$ cat config.mk
export PLATFORM = asap7
export DESIGN_NAME = horner_seq_ctrl
export DESIGN_NICKNAME = d
export VERILOG_FILES = /design/src/rtl/horner_seq_ctrl.sv
export SDC_FILE = /design/constraint.sdc
export NUM_CORES = 1
export LEC_CHECK = 0
export BUFFER_PORTS_ARGS = -buffer_cell BUFx2_ASAP7_75t_R
export CAP_MARGIN = 0
export CORE_ASPECT_RATIO = 0.75
export CORE_MARGIN = 1
export CORE_UTILIZATION = 55
export CORNER = BC
export CTS_BUF_LIST = BUFx16f_ASAP7_75t_R
export CTS_CLUSTER_DIAMETER = 15
export DETAILED_ROUTE_END_ITERATION = 8
export GPL_TIMING_DRIVEN = 0
export HOLD_SLACK_MARGIN = 12.0
export PLACE_DENSITY = 0.9
export SLEW_MARGIN = 10
export SYNTH_ARGS = -nofsm -noshare
export SYNTH_HDL_FRONTEND = slang
export SYNTH_SLANG_ARGS = --single-unit
$ cat constraint.sdc
# times in ps, capacitances in fF
create_clock -name clk -period 220 [get_ports clk]
set_input_delay 22 -clock clk [delete_from_list [all_inputs] [get_ports clk]]
set_output_delay 22 -clock clk [all_outputs]
set_load 2 [all_outputs]
$ cat src/rtl/horner_seq_ctrl.sv
// -----------------------------------------------------------------------------
// horner_seq_ctrl
//
// Sequencer for a Horner polynomial evaluator. For one request (x, degree d)
// the datapath computes acc = c[d], then acc = acc*x + c[k] for k = d-1..0.
// This block drives the coefficient-mux select (the mux itself is registered,
// so a select change is visible one cycle later) and pulses the accumulator
// load / multiply-add strobes, spacing them MAC_LAT+1 cycles apart so each
// accumulator update has settled before the next one uses it.
//
// State walk: IDLE -> FETCH -> ISSUE -> WAIT(MAC_LAT) -> ISSUE ... -> DONE.
//
// Parameters:
//   MAX_DEG  highest supported degree (coefficients 0..MAX_DEG)
//   SEL_W    width of degree / coeff_select; 2**SEL_W must exceed MAX_DEG
//   MAC_LAT  accumulator latency in cycles, 1..15
//
// Ports:
//   clk           system clock, rising edge
//   GlobalReset   asynchronous active-low reset
//   x_valid/x_ready   request handshake (accepted only in IDLE)
//   degree        requested degree, sampled on accept, clamped to MAX_DEG
//   x_latch       1-cycle pulse: datapath captures x
//   coeff_select  registered coefficient index for the mux
//   acc_load      1-cycle pulse: acc <= coeff
//   mac_en        1-cycle pulse: acc <= acc*x + coeff
//   res_valid/res_ready  result handshake; result held under backpressure
//   busy          high in every state except IDLE
//   err_degree    1-cycle pulse: requested degree was clamped
//
// Every output comes straight from a flop.
// -----------------------------------------------------------------------------
module horner_seq_ctrl #(
  parameter int MAX_DEG = 10,
  parameter int SEL_W   = 4,
  parameter int MAC_LAT = 3
) (
  input  logic             clk,
  input  logic             GlobalReset,
  input  logic             x_valid,
  output logic             x_ready,
  input  logic [SEL_W-1:0] degree,
  output logic             x_latch,
  output logic [SEL_W-1:0] coeff_select,
  output logic             acc_load,
  output logic             mac_en,
  output logic             res_valid,
  input  logic             res_ready,
  output logic             busy,
  output logic             err_degree
);

  // Wait counter must hold MAC_LAT itself.
  localparam int CNT_W = (MAC_LAT < 2) ? 1 : $clog2(MAC_LAT + 1);

  localparam logic [SEL_W-1:0] MAX_DEG_W = SEL_W'(MAX_DEG);
  localparam logic [CNT_W-1:0] LAT_W     = CNT_W'(MAC_LAT);

  typedef enum logic [2:0] {
    S_IDLE,
    S_FETCH,
    S_ISSUE,
    S_WAIT,
    S_DONE
  } state_t;

  // ---------------------------------------------------------------------------
  // State and registered outputs
  // ---------------------------------------------------------------------------
  state_t             r_state;
  logic [SEL_W-1:0]   r_d;        // clamped degree of the current request
  logic [SEL_W-1:0]   r_k;        // index of the coefficient for the next ISSUE
  logic [SEL_W-1:0]   r_sel;
  logic [CNT_W-1:0]   r_cnt;
  logic               r_last;     // k was 0 at the most recent ISSUE
  logic               r_x_ready;
  logic               r_x_latch;
  logic               r_acc_load;
  logic               r_mac_en;
  logic               r_res_valid;
  logic               r_busy;
  logic               r_err;

  // Next-state values
  state_t             w_state_nxt;
  logic [SEL_W-1:0]   w_d_nxt;
  logic [SEL_W-1:0]   w_k_nxt;
  logic [SEL_W-1:0]   w_sel_nxt;
  logic [CNT_W-1:0]   w_cnt_nxt;
  logic               w_last_nxt;
  logic               w_x_ready_nxt;
  logic               w_x_latch_nxt;
  logic               w_acc_load_nxt;
  logic               w_mac_en_nxt;
  logic               w_res_valid_nxt;
  logic               w_busy_nxt;
  logic               w_err_nxt;

  // Helpers
  logic               w_accept;
  logic               w_deg_over;
  logic [SEL_W-1:0]   w_deg_clamped;
  logic               w_first;

  // r_x_ready is only ever high while in IDLE, so it doubles as the state
  // qualifier for an accept.
  assign w_accept      = x_valid && r_x_ready;
  assign w_deg_over    = (degree > MAX_DEG_W);
  assign w_deg_clamped = w_deg_over ? MAX_DEG_W : degree;

  // The first ISSUE of a request is the only one where k still equals d;
  // it loads the accumulator, every later one multiply-adds.
  assign w_first = (r_k == r_d);

  // ---------------------------------------------------------------------------
  // Next-state / next-output logic
  // ---------------------------------------------------------------------------
  always_comb begin
    // NOTE: every signal written here gets a default first, so no path can
    // leave one unassigned and infer a latch.
    w_state_nxt     = r_state;
    w_d_nxt         = r_d;
    w_k_nxt         = r_k;
    w_sel_nxt       = r_sel;
    w_cnt_nxt       = r_cnt;
    w_last_nxt      = r_last;
    w_x_latch_nxt   = 1'b0;
    w_acc_load_nxt  = 1'b0;
    w_mac_en_nxt    = 1'b0;
    w_res_valid_nxt = 1'b0;
    w_err_nxt       = 1'b0;

    unique case (r_state)
      S_IDLE: begin
        if (w_accept) begin
          w_d_nxt       = w_deg_clamped;
          w_k_nxt       = w_deg_clamped;
          w_sel_nxt     = w_deg_clamped;
          w_x_latch_nxt = 1'b1;
          w_err_nxt     = w_deg_over;
          w_state_nxt   = S_FETCH;
        end
      end

      // One cycle for the registered mux to present c[d].
      S_FETCH: begin
        w_state_nxt    = S_ISSUE;
        w_acc_load_nxt = w_first;
        w_mac_en_nxt   = !w_first;
      end

      // The strobe is already on the output this cycle. Prefetch the next
      // coefficient now; it has MAC_LAT (>= 1) cycles to reach the mux output.
      S_ISSUE: begin
        if (r_k != '0) begin
          w_k_nxt   = r_k - 1'b1;
          w_sel_nxt = r_k - 1'b1;
        end
        w_last_nxt  = (r_k == '0);
        w_cnt_nxt   = LAT_W;
        w_state_nxt = S_WAIT;
      end

      S_WAIT: begin
        if (r_cnt <= CNT_W'(1)) begin
          w_cnt_nxt = '0;
          if (r_last) begin
            w_state_nxt     = S_DONE;
            w_res_valid_nxt = 1'b1;
          end else begin
            w_state_nxt    = S_ISSUE;
            w_acc_load_nxt = w_first;
            w_mac_en_nxt   = !w_first;
          end
        end else begin
          w_cnt_nxt = r_cnt - 1'b1;
        end
      end

      // Result held until taken; the transfer cycle itself still shows
      // x_ready=0, so a new accept can happen at the earliest one cycle later.
      S_DONE: begin
        if (res_ready) begin
          w_state_nxt = S_IDLE;
        end else begin
          w_res_valid_nxt = 1'b1;
        end
      end

      default: begin
        w_state_nxt = S_IDLE;
      end
    endcase

    w_x_ready_nxt = (w_state_nxt == S_IDLE);
    w_busy_nxt    = (w_state_nxt != S_IDLE);
  end

  // ---------------------------------------------------------------------------
  // State register (all outputs are flops, updated from the next-state logic)
  // ---------------------------------------------------------------------------
  always_ff @(posedge clk or negedge GlobalReset) begin
    if (!GlobalReset) begin
      r_state     <= S_IDLE;
      r_d         <= '0;
      r_k         <= '0;
      r_sel       <= '0;
      r_cnt       <= '0;
      r_last      <= 1'b0;
      // x_ready rises on the first clock edge after reset is released.
      r_x_ready   <= 1'b0;
      r_x_latch   <= 1'b0;
      r_acc_load  <= 1'b0;
      r_mac_en    <= 1'b0;
      r_res_valid <= 1'b0;
      r_busy      <= 1'b0;
      r_err       <= 1'b0;
    end else begin
      // NOTE: sequential state is updated with non-blocking assignments so all
      // flops sample the same pre-edge values regardless of statement order.
      r_state     <= w_state_nxt;
      r_d         <= w_d_nxt;
      r_k         <= w_k_nxt;
      r_sel       <= w_sel_nxt;
      r_cnt       <= w_cnt_nxt;
      r_last      <= w_last_nxt;
      r_x_ready   <= w_x_ready_nxt;
      r_x_latch   <= w_x_latch_nxt;
      r_acc_load  <= w_acc_load_nxt;
      r_mac_en    <= w_mac_en_nxt;
      r_res_valid <= w_res_valid_nxt;
      r_busy      <= w_busy_nxt;
      r_err       <= w_err_nxt;
    end
  end

  assign x_ready      = r_x_ready;
  assign x_latch      = r_x_latch;
  assign coeff_select = r_sel;
  assign acc_load     = r_acc_load;
  assign mac_en       = r_mac_en;
  assign res_valid    = r_res_valid;
  assign busy         = r_busy;
  assign err_degree   = r_err;

  // ---------------------------------------------------------------------------
  // Invariants
  // ---------------------------------------------------------------------------
  a_strobes_exclusive : assert property (
    @(posedge clk) disable iff (!GlobalReset) !(r_acc_load && r_mac_en));

  a_ready_not_busy : assert property (
    @(posedge clk) disable iff (!GlobalReset) !(r_x_ready && r_busy));

  a_sel_in_range : assert property (
    @(posedge clk) disable iff (!GlobalReset) (r_sel <= MAX_DEG_W));

endmodule

Yosys cells after proc, flatten, opt, wreduce, memory -nomap -nowiden
Cells that the tools add are included.

word-level totals
  bits in registers = 21
  latch bits = 0
  bits in writable memories = 0
  ROM bits = 0
  output and inout port bits = 11
  word-level logic and storage cells = 59
  memories kept = 0

operators by class
  $add $sub $neg = 2
  $mul = 0
  divide/modulo/power cells = 0
  magnitude comparators = 2
  eq/ne operators = 7
  shifts and indexed selects = 0
  muxes and demuxes = 25
  bitwise logic cells = 0
  reductions and logical operators = 11

operator list
  cell                                                                               number
  3-bit case mux with 5 select lines                                                 1
  3-bit two-way mux                                                                  4
  4-bit two-way mux                                                                  3
  1-bit two-way mux                                                                  11
  4-bit case mux with 2 select lines                                                 1
  3-bit by 2-bit equality test with 1-bit output (second input constant)             2
  3-bit zero test                                                                    2
  1-bit case mux with 2 select lines                                                 3
  4-bit equality test                                                                1
  4-bit greater-than comparator (second input constant)                              1
  4-bit zero test                                                                    1
  2-bit inequality test (second input constant)                                      2
  2-bit case mux with 2 select lines                                                 1
  2-bit nonzero test                                                                 2
  4-bit nonzero test                                                                 1
  4-bit by 1-bit subtractor with 4-bit output (second input constant)                1
  3-bit by 1-bit equality test with 1-bit output (second input constant)             1
  3-bit equality test (second input constant)                                        1
  3-bit AND reduction                                                                1
  3-bit nonzero test                                                                 1
  2-bit by 1-bit less-or-equal comparator with 1-bit output (second input constant)  1
  2-bit two-way mux                                                                  1
  2-bit AND reduction                                                                1
  2-bit by 1-bit subtractor with 2-bit output (second input constant)                1
  2 further kinds                                                                    2

Logic depth before layout (Yosys ltp)
Gate-level depths: netlist (run 1).

  word-level depth = 5
  gate-level depth with buffers = 7
  mapped depth without buffers = 5

Least setup slack after synthesis (run 1)
Ideal clock, no wire load.

  path kind = reg-to-reg
  from = register r_state[0]
  to = register r_sel[0], in the netlist coeff_select[0]
  library setup time = 14.8 ps
  arrival time = 158.0 ps
  slack = 47.2 ps
  cell stages (with the launch flop) = 7
  path buffers = 2
  cells stage by stage = DFFASRHQNx1 -> BUFx6f -> NAND2x1 -> OR4x2 -> BUFx6f -> NAND2x2 -> AO221x2

on the way
  longest elaborated chain between the ends = 3

ends and longest elaborated chain
  element                                                                            RTL line  RTL
  start: declaration                                                                 70        state_t r_state;
  start signal: assignment                                                           221       r_state <= w_state_nxt;
  3-bit by 2-bit equality test with 1-bit output or 3-bit zero test (tied branches)  133       unique case (r_state)
  2-bit inequality test (no source line) or 2-bit nonzero test (tied branches)       -
  3-bit AND reduction (no source line)                                               -
  end signal: assignment                                                             224       r_sel <= w_sel_nxt;
  end: declaration                                                                   73        logic [SEL_W-1:0] r_sel;

Parallel ways exist; a longest one is shown, timed or not.
A chain may end at the register's enable or synchronous reset.

Worst setup path after layout (run 1)
Same ends and word-level chain as after synthesis.

==> qor.txt, run 1 <==
DRC errors left: 0
Pins Over Slew Limit: 0
Fin cells: 181
I/O pins: 19
CP Class: reg -> reg
Post_cts resized: 0
Synth warn: 1
Mapped Cells: 105
Crit. End Element: register
Tcrit/Tclk final: 83.5%
Placed instance area: 18.6 um^2
Worst Setup Start Kind: register
Nets: 158
Total power: 837 uW
Leak pwr: 10.3 nW
DP HPWL: 210 um
Worst min-delay path class: in -> async
Fraction of layout cells with a size suffix above 1: 34.2%
DR vias/cell: 6.18
Most common cell after layout, fill and taps aside: BUFx2
Required @ worst endpoint: 235 ps
Hold Violations, Final: 0
Die Width: 8.14 um
# diodes: 0
Die Area: 53.8 um^2
Critical Path Start: r_state[0]$_DFF_PN0_
Fin crit period: 184 ps
Max_slew headroom: 80.6%
CTS tree: done
Row cnt: 16
Number of global-route vias before repair: 1039
Final hold slack: 12.6 ps
Reg2reg setup slack: 36 ps
Synthesis-stage register bit count: 20
Placed cell count: 174
Worst-Margin Slew: 61.9 ps
Clock buffer depth: 2
Place WS: 40.1 ps
Synthesized area: 15.6 um^2
Filler Cell Count: 122
Endpoints failing setup: 0
CTS clock-pin slew for the worst setup and hold paths: 8 ps
Final Util: 75.5%
Port bufs: 18
CTS root buffer: BUFx16f
Worst-path fanout max: 10
Initial core utilization: 59.1%
Final Cell Area: 19.9 um^2
Most frequent cells in the layout: BUFx2 (22), DFFASRHQNx1 (20), TIEHIx1 (20)
Peak VDD IR: 0.00823 V
Wire per inst: 1.58 um
Pwr per Cell Area: 42000 mW/mm^2
Routability cong.: 0.500
Grt ovf: 0
Die H: 6.61 um
Fin worst setup slack: 36.2 ps
Status: complete, no violations
Largest net degree at the start of global routing: 21
H-Tree Depth: 1
Remaining antenna violation count: 0
Final TNS setup: 0 ps
Worst reg2reg startpoint: r_state[0]$_DFF_PN0_
Starting DRT DRC Count: 32
P&R area growth vs syn: 27.8%
First-pass GRT wire length: 468 um
TritonCTS Buffers: 3
F_max: 5440 MHz
Core Box Area: 26.4 um^2
Vias: 1119
Post-Route WL: 286 um
Worst-skew pair later-pin latency: 29 ps
TritonRoute pass-1 iters: 4
Synthesized area per cell: 0.148 um^2
Clk sink count: 20
Worst Skew: 1.35 ps
RSZ-0062 raised after global routing: no
GRT Resource Usage Total: 7.00%
Netlist cell types: 29
Max-cap violations: 0
Post-synthesis sequential area ratio: 48.7%
Crit path DAT: 199 ps
## cell usage after synthesis
| library cell | number | area, um^2 |
|---|---|---|
| AND2x2 | 3 | 0.262 |
| AND3x1 | 4 | 0.350 |
| AND4x1 | 3 | 0.306 |
| AND5x1 | 1 | 0.117 |
| AO21x1 | 8 | 0.700 |
| AO221x2 | 1 | 0.160 |
| AO22x1 | 2 | 0.262 |
| AO32x1 | 3 | 0.350 |
| AOI21x1 | 1 | 0.117 |
| BUFx2 | 1 | 0.0729 |
| BUFx6f | 4 | 0.583 |
| DFFASRHQNx1 | 20 | 7.58 |
| INVx1 | 16 | 0.700 |
| INVx3 | 1 | 0.0729 |
| INVx5 | 1 | 0.102 |
| NAND2x1 | 10 | 0.875 |
| NAND2x2 | 1 | 0.146 |
| NAND3x1 | 1 | 0.160 |
| NOR2x1 | 2 | 0.175 |
| NOR3x1 | 1 | 0.160 |
| OA211x2 | 1 | 0.117 |
| OA21x2 | 7 | 0.714 |
| OAI21x1 | 1 | 0.117 |
| OR3x1 | 3 | 0.262 |
| OR3x2 | 1 | 0.102 |
| OR4x1 | 2 | 0.204 |
| OR4x2 | 1 | 0.117 |
| TIEHIx1 | 1 | 0.0437 |
| XOR2x2 | 4 | 0.642 |
## logic make-up (layout without fill, tap and decap cells)
group                     Yosys count  count (layout)  share of synthesized area, %
and+or+nand+nor                    33              33                          20.8
buffers and inverters              23              48                          9.83
DFF                                20              20                          48.7
xor gates and xnor gates            4               4                          4.12
other                               1              20                         0.281
AOI/OAI and AO/OA                  24              24                          16.3
## final cells by class
cell class	count	area [um^2]	share of cell area, %
sequential	20	7.58	38.1
clock buffer	3	0.962	4.84
multi-input combinational	61	6.42	32.2
tap	32	0.933	4.69
buffer	5	0.656	3.30
timing repair buffer	21	1.53	7.69
clock inverter	1	0.0729	0.366
tie	20	0.875	4.40
inverter	18	0.875	4.40
## repair_timing
action | 4_1_cts | 5_1_grt
hold buffers | 3 | 0
setup buffers | 0 | 0
hold endpoints to repair | 23 | 0
## path summary, 6_finish.rpt
kind | endpoint | cells past startpoint
worst max-delay path | coeff_select[0]$_DFFE_PN0P_ | 6
worst min-delay path | r_cnt[0]$_DFFE_PN0P_ | 2
worst max register to register | coeff_select[0]$_DFFE_PN0P_ | 6
max in group asynchronous | r_d[2]$_DFFE_PN0P_ | 2
min in group clk | err_degree$_DFF_PN0_ | 3
worst min register to register | coeff_select[3]$_DFFE_PN0P_ | 1
## power by group
part | switching [mW] | internal, mW | leakage (nW)
clock network | 0.0556 | 0.127 | 1.03
registers | 0.0557 | 0.201 | 2.29
logic | 0.181 | 0.217 | 6.94
total | 0.292 | 0.544 | 10.3
## flip-flops by register name, indices dropped and copies added (netlist names)
| name | flops |
|---|---|
| acc_load | 1 |
| busy | 1 |
| coeff_select | 4 |
| err_degree | 1 |
| mac_en | 1 |
| r_cnt | 2 |
| r_d | 4 |
| r_last | 1 |
| r_state | 2 |
| res_valid | 1 |
| x_latch | 1 |
| x_ready | 1 |
## worst max-delay path, cell delays in order, from the launching register on
cell         delay [ps]
DFFASRHQNx1          42
BUFx6f               17
NAND2x1              10
OR4x2                42
BUFx6f               21
NAND2x2              11
AO221x2              25
## layer usage
metal / GRT usage, % / up-vias / wire (um)
M5: 2.19 / 0 / 12
M3: 14.6 / 91 / 142
M6: 0 / 0 / 0
M7: 0 / - / 0
M4: 3.35 / 18 / 33
M1: - / 418 / -
M2: 14.1 / 592 / 97
Power figures use the tool's default switching activity.
==> run 2, diff against run 1 <==
Settings changed: CORE_UTILIZATION 55 to 50, PLACE_DENSITY 0.9 to 0.87.
Clock period 220 ps to 150 ps, I/O delays scaled along.
==> run 2 against run 1 <==
- the flow now finishes with violations (negative setup slack)
- sequential share of layout area shrank 2.7 points
- clock skew is essentially flat
- count of clock-buffer cells in the layout is the same
- register-to-register slack lost 55 ps
- total power grew 53%
- global-route usage grew 0.70 points
- combinational power grew 65%
- utilization shrank 2.3 points
- die area grew 7.2%
- critical path depth is the same
- setup slack lost 55 ps
- fmax grew 8.6%
- critical path type unchanged
- critical endpoint unchanged
- largest power group unchanged
==> qor.txt, run 2 (same netlist as run 1, synthesis figures left out) <==
Status: complete, but fails checks
Failing checks: negative setup slack
CTS clock-pin slew for the worst setup and hold paths: 8 ps
Starting DRT DRC Count: 14
Tcrit/Tclk final: 113%
Crit. End Element: register
DR vias/cell: 6.11
Total power: 1.28 mW
Worst r2r dst: coeff_select[0]$_DFFE_PN0P_
Fin cells: 196
Crit path DAT: 184 ps
Reg power frac: 28.4%
Pwr per Cell Area: 59800 mW/mm^2
Fin worst setup slack: -19.2 ps
H-Tree Depth: 1
Die Area: 57.7 um^2
DP HPWL: 207 um
Switching pwr: 449 uW
CTS root buffer: BUFx16f
Max-cap violations: 0
DR WL M4: 42 um
Required @ worst endpoint: 165 ps
Clock buffer depth: 2
Remaining antenna violation count: 0
Leak pwr: 12.2 nW
Most frequent cells in the layout: BUFx2 (23), DFFASRHQNx1 (20), TIEHIx1 (20)
Endpoints failing setup: 12
Hold Path Depth: 3
Die Width: 8.44 um
Post-Route WL: 331 um
Die H: 6.83 um
Peak VDD IR: 0.0125 V
Clk sink count: 20
P&R area growth vs syn: 37.6%
Critical Path Start: r_state[0]$_DFF_PN0_
F_max: 5910 MHz
TritonCTS Buffers: 3
Worst min-delay path class: in -> reg
Vias: 1198
Critical path depth in cells: 6
Core Box Area: 29.2 um^2
Row cnt: 17
Worst Setup Start Kind: register
Int Pwr: 832 uW
Worst-skew pair later-pin latency: 28 ps
Pins Over Slew Limit: 0
CP max-delay cell: DFFASRHQNx1
First-pass GRT wire length: 529 um
Reg2reg setup slack: -19 ps
I/O pins: 19
Wire per inst: 1.69 um
Worst reg2reg startpoint: r_state[0]$_DFF_PN0_
Max_slew headroom: 80.8%
Fraction of layout cells with a size suffix above 1: 44.4%
CTS tree: done
Final Util: 73.2%
TritonRoute pass-1 iters: 3
Hold Violations, Final: 0
Wl on M2: 103 um
GRT Resource Usage Total: 7.70%
Place WS: -25.2 ps
WP buf/inv: 2
Grt ovf: 0
CP Class: reg -> reg
M3 wire len: 168 um
Number of global-route vias before repair: 1177
Critical Path End: coeff_select[0]$_DFFE_PN0P_
Highest routed layer: M5
Clk pwr share: 20.5%
Worst-Margin Slew: 61.5 ps
Port bufs: 18
# diodes: 0
Routability cong.: 0.502
RSZ-0062 raised after global routing: yes
Final hold slack: 13.0 ps
Placed cell count: 176
Switching portion of total power: 35.1%
Final TNS setup: -136 ps
Most common cell after layout, fill and taps aside: BUFx2
Final Cell Area: 21.4 um^2
Top delay family on crit path: simple AND/OR/NAND/NOR gates
Placed instance area: 18.8 um^2
Combinational group share of total power: 51.2%
DRC errors left: 0
Worst-path fanout max: 5
Fin crit period: 169 ps
Max incr delay on CP: 41 ps
Worst path cell trace: BUFx6f > NAND2x2 > OR4x2 > BUFx6f > NAND2x2 > AO221x2
Largest net degree at the start of global routing: 21
Nets: 171
FF-to-FF path depth: 6
Worst Skew: 1.38 ps
Initial core utilization: 53.2%
run 2: worst min path at each step:
stage,end,start
6_report,err_degree$_DFF_PN0_,degree[3]
5_1_grt,err_degree$_DFF_PN0_,degree[3]
4_1_cts,err_degree$_DFF_PN0_,degree[3]
3_5_place_dp,r_state[1]$_DFF_PN0_,GlobalReset
3_3_place_gp,r_cnt[0]$_DFFE_PN0P_,GlobalReset
2_1_floorplan,acc_load$_DFF_PN0_,GlobalReset
run 2: area by class of cell:
class                   count  area [um^2]
tie cells                  20        0.875
clock inverters             1       0.0583
plain buffers               3        0.437
flip-flops and latches     20         7.58
multi-input cells          61         6.69
repair buffers             36         2.93
inverters                  18        0.889
fillers                   117         7.83
clock buffers               3        0.962
well taps                  34        0.991
run 2: repair_timing:
action,CTS,global route
pin swaps,6,5
hold buffers,5,0
setup endpoints to repair,12,13
setup buffers,12,0
gates cloned,1,0
resized for setup,8,3
hold endpoints to repair,23,0
run 2: metal layers:
metal | track usage, % | vias up
M7 | 0 | -
M6 | 0 | 0
M5 | 2.70 | 0
M4 | 3.41 | 18
M3 | 16.5 | 94
M2 | 15.1 | 642
M1 | - | 444
run 2: worst reg2reg max path: cells and delay by family, from the launching register on:
kind            cells  stage delay (ps)
buf+inv             2               36
simple gates        3               53
flops               1               41
compound gates      1               26
run 2: power by group through the flow:
stage          Sequential [mW]  Clock (mW)  Combinational (mW)
2_1_floorplan            0.368           0               0.497
3_3_place_gp             0.374           0               0.568
3_5_place_dp             0.378           0               0.573
4_1_cts                  0.358       0.264               0.636
5_1_grt                  0.367       0.270               0.671
6_report                 0.363       0.263               0.655
==> run 3, diff against run 2 <==
Settings changed: CORE_UTILIZATION 50 to 55, PLACE_DENSITY 0.87 to 0.9.
Clock period 150 ps to 179 ps, I/O delays scaled along.
==> run 3 against run 2 <==
- the run now ends clean
- sequential share of layout area increased by 1.8 points
- routed wire length is 6.3% lower
- clock power decreased by 15%
- count of clock-buffer cells in the layout is the same
- fmax decreased by 4.8%
- worst hold slack improved by 0.27 ps
- clock skew is 0.14 ps higher
- critical path depth down 2
- via count increased by 0.42%
- sequential cell count unchanged
- combinational power down 21%
- critical endpoint unchanged
- largest cell class unchanged
==> qor.txt, run 3 (same netlist as run 1, synthesis figures left out) <==
Status: complete, no violations
Row cnt: 16
Hold Startpoint: degree[0]
Peak VDD IR: 0.0101 V
Worst path cell trace: AND4x1 > OR4x1 > NAND2x2 > AO221x2
Hold endpoint: err_degree$_DFF_PN0_
Wire per inst: 1.66 um
Worst min-delay path class: in -> reg
Final hold slack: 13.3 ps
DP HPWL: 210 um
Wl on M2: 108 um
Clock buffer depth: 2
Max_slew headroom: 79.8%
Tcrit/Tclk final: 99.3%
H-Tree Depth: 1
Max-cap violations: 0
Hold Violations, Final: 0
Port bufs: 18
P&R area growth vs syn: 31.0%
Fin worst setup slack: 1.30 ps
Fin cells: 187
Crit path DAT: 193 ps
Most common cell after layout, fill and taps aside: BUFx2
Initial core utilization: 59.1%
First-pass GRT wire length: 467 um
Clk sink count: 20
GRT Resource Usage Total: 7.02%
Worst-skew pair later-pin latency: 29 ps
WP buf/inv: 0
Post_cts resized: 0
F_max: 5630 MHz
FF-to-FF path depth: 4
Required @ worst endpoint: 195 ps
Reg2reg setup slack: 1 ps
Nets: 164
DRC errors left: 0
Endpoints failing setup: 0
RSZ-0062 raised after global routing: no
TritonCTS Buffers: 3
Die Width: 8.14 um
Core Box Area: 26.4 um^2
Grt ovf: 0
Fraction of layout cells with a size suffix above 1: 36.8%
Worst r2r dst: coeff_select[0]$_DFFE_PN0P_
Worst reg2reg startpoint: coeff_select[0]$_DFFE_PN0P_
Remaining antenna violation count: 0
CP max-delay cell: DFFASRHQNx1
CP Class: reg -> reg
Worst-Margin Slew: 64.6 ps
Place WS: -0.908 ps
Starting DRT DRC Count: 24
Die Area: 53.8 um^2
DR WL M4: 35 um
Post-Route WL: 310 um
CTS root buffer: BUFx16f
Hold Path Depth: 3
M3 wire len: 153 um
Number of global-route vias before repair: 1037
Leak pwr: 10.7 nW
Worst-path fanout max: 7
Pins Over Slew Limit: 0
Worst Setup Start Kind: register
I/O pins: 19
Worst Skew: 1.52 ps
Max incr delay on CP: 60 ps
Vias: 1203
Total power: 1.05 mW
Fin crit period: 178 ps
# diodes: 0
Pwr per Cell Area: 51700 mW/mm^2
TritonRoute pass-1 iters: 3
Routability cong.: 0.500
Largest net degree at the start of global routing: 21
DR vias/cell: 6.43
Crit. End Element: register
Final TNS setup: 0 ps
Placed cell count: 174
CTS clock-pin slew for the worst setup and hold paths: 9 ps
Top delay family on crit path: simple AND/OR/NAND/NOR gates
CTS tree: done
Most frequent cells in the layout: BUFx2 (24), DFFASRHQNx1 (20), TIEHIx1 (20)
Die H: 6.61 um
run 3: changes by cell type in the layout (fill, tap and decap cells not counted), moves of 2 or more:
cell | before | now
INVx2 | 2 | 0
NAND2x2 | 5 | 1
NAND2x1 | 6 | 10
BUFx3 | 11 | 4
run 3: power breakdown:
part,internal (mW),switching [mW]
Sequential,0.247,0.0670
Clock,0.156,0.0681
Combinational,0.283,0.233
Total,0.686,0.368
run 3: through the flow:
stage               util, %  cell area (um^2)
global route           77.4              20.4
finish                 77.4              20.4
detailed placement     70.7              18.6
CTS                    76.1              20.1
global placement       70.7              18.6
floorplan                 -              16.4
run 3: metal layers:
layer / vias to the layer above / global-route usage [%] / share of wire (%)
M7: - / 0 / 0
M6: 0 / 0 / 0
M5: 0 / 2.19 / 4.2
M4: 21 / 3.35 / 11
M3: 109 / 14.6 / 49
M2: 643 / 14.2 / 35
M1: 430 / - / -
run 3: how the worst max path moves through the flow:
stage	from	depth (start not counted)	slack, ps	to
final	coeff_select[0]$_DFFE_PN0P_	4	1	coeff_select[0]$_DFFE_PN0P_
after global routing	coeff_select[0]$_DFFE_PN0P_	4	0.6	coeff_select[0]$_DFFE_PN0P_
after CTS	r_state[0]$_DFF_PN0_	6	1	coeff_select[0]$_DFFE_PN0P_
after detailed placement	r_state[0]$_DFF_PN0_	6	-0.9	coeff_select[0]$_DFFE_PN0P_
after global placement	r_state[0]$_DFF_PN0_	6	-0.05	coeff_select[0]$_DFFE_PN0P_
after floorplan	r_state[0]$_DFF_PN0_	6	6	coeff_select[0]$_DFFE_PN0P_
run 3: worst min-delay path, stage by stage:
cell and delay [ps]:
BUFx2 11, AO21x1 13, AND3x1 11
run 3: layout make-up:
type                    count  area [um^2]
multi-input cells          61         6.42
well taps                  32        0.933
flip-flops and latches     20         7.58
repair buffers             27         2.03
inverters                  18        0.875
clock inverters             1       0.0729
fillers                   117         5.96
clock buffers               3        0.962
tie cells                  20        0.875
plain buffers               5        0.656
run 3: what timing repair did:
item | CTS | global route
endpoints found under the setup margin | 1 | 1
setup buffers | 1 | 3
hold buffers | 4 | 0
gates cloned | 0 | 1
pin swaps | 1 | 3
hold endpoints to repair | 23 | 0
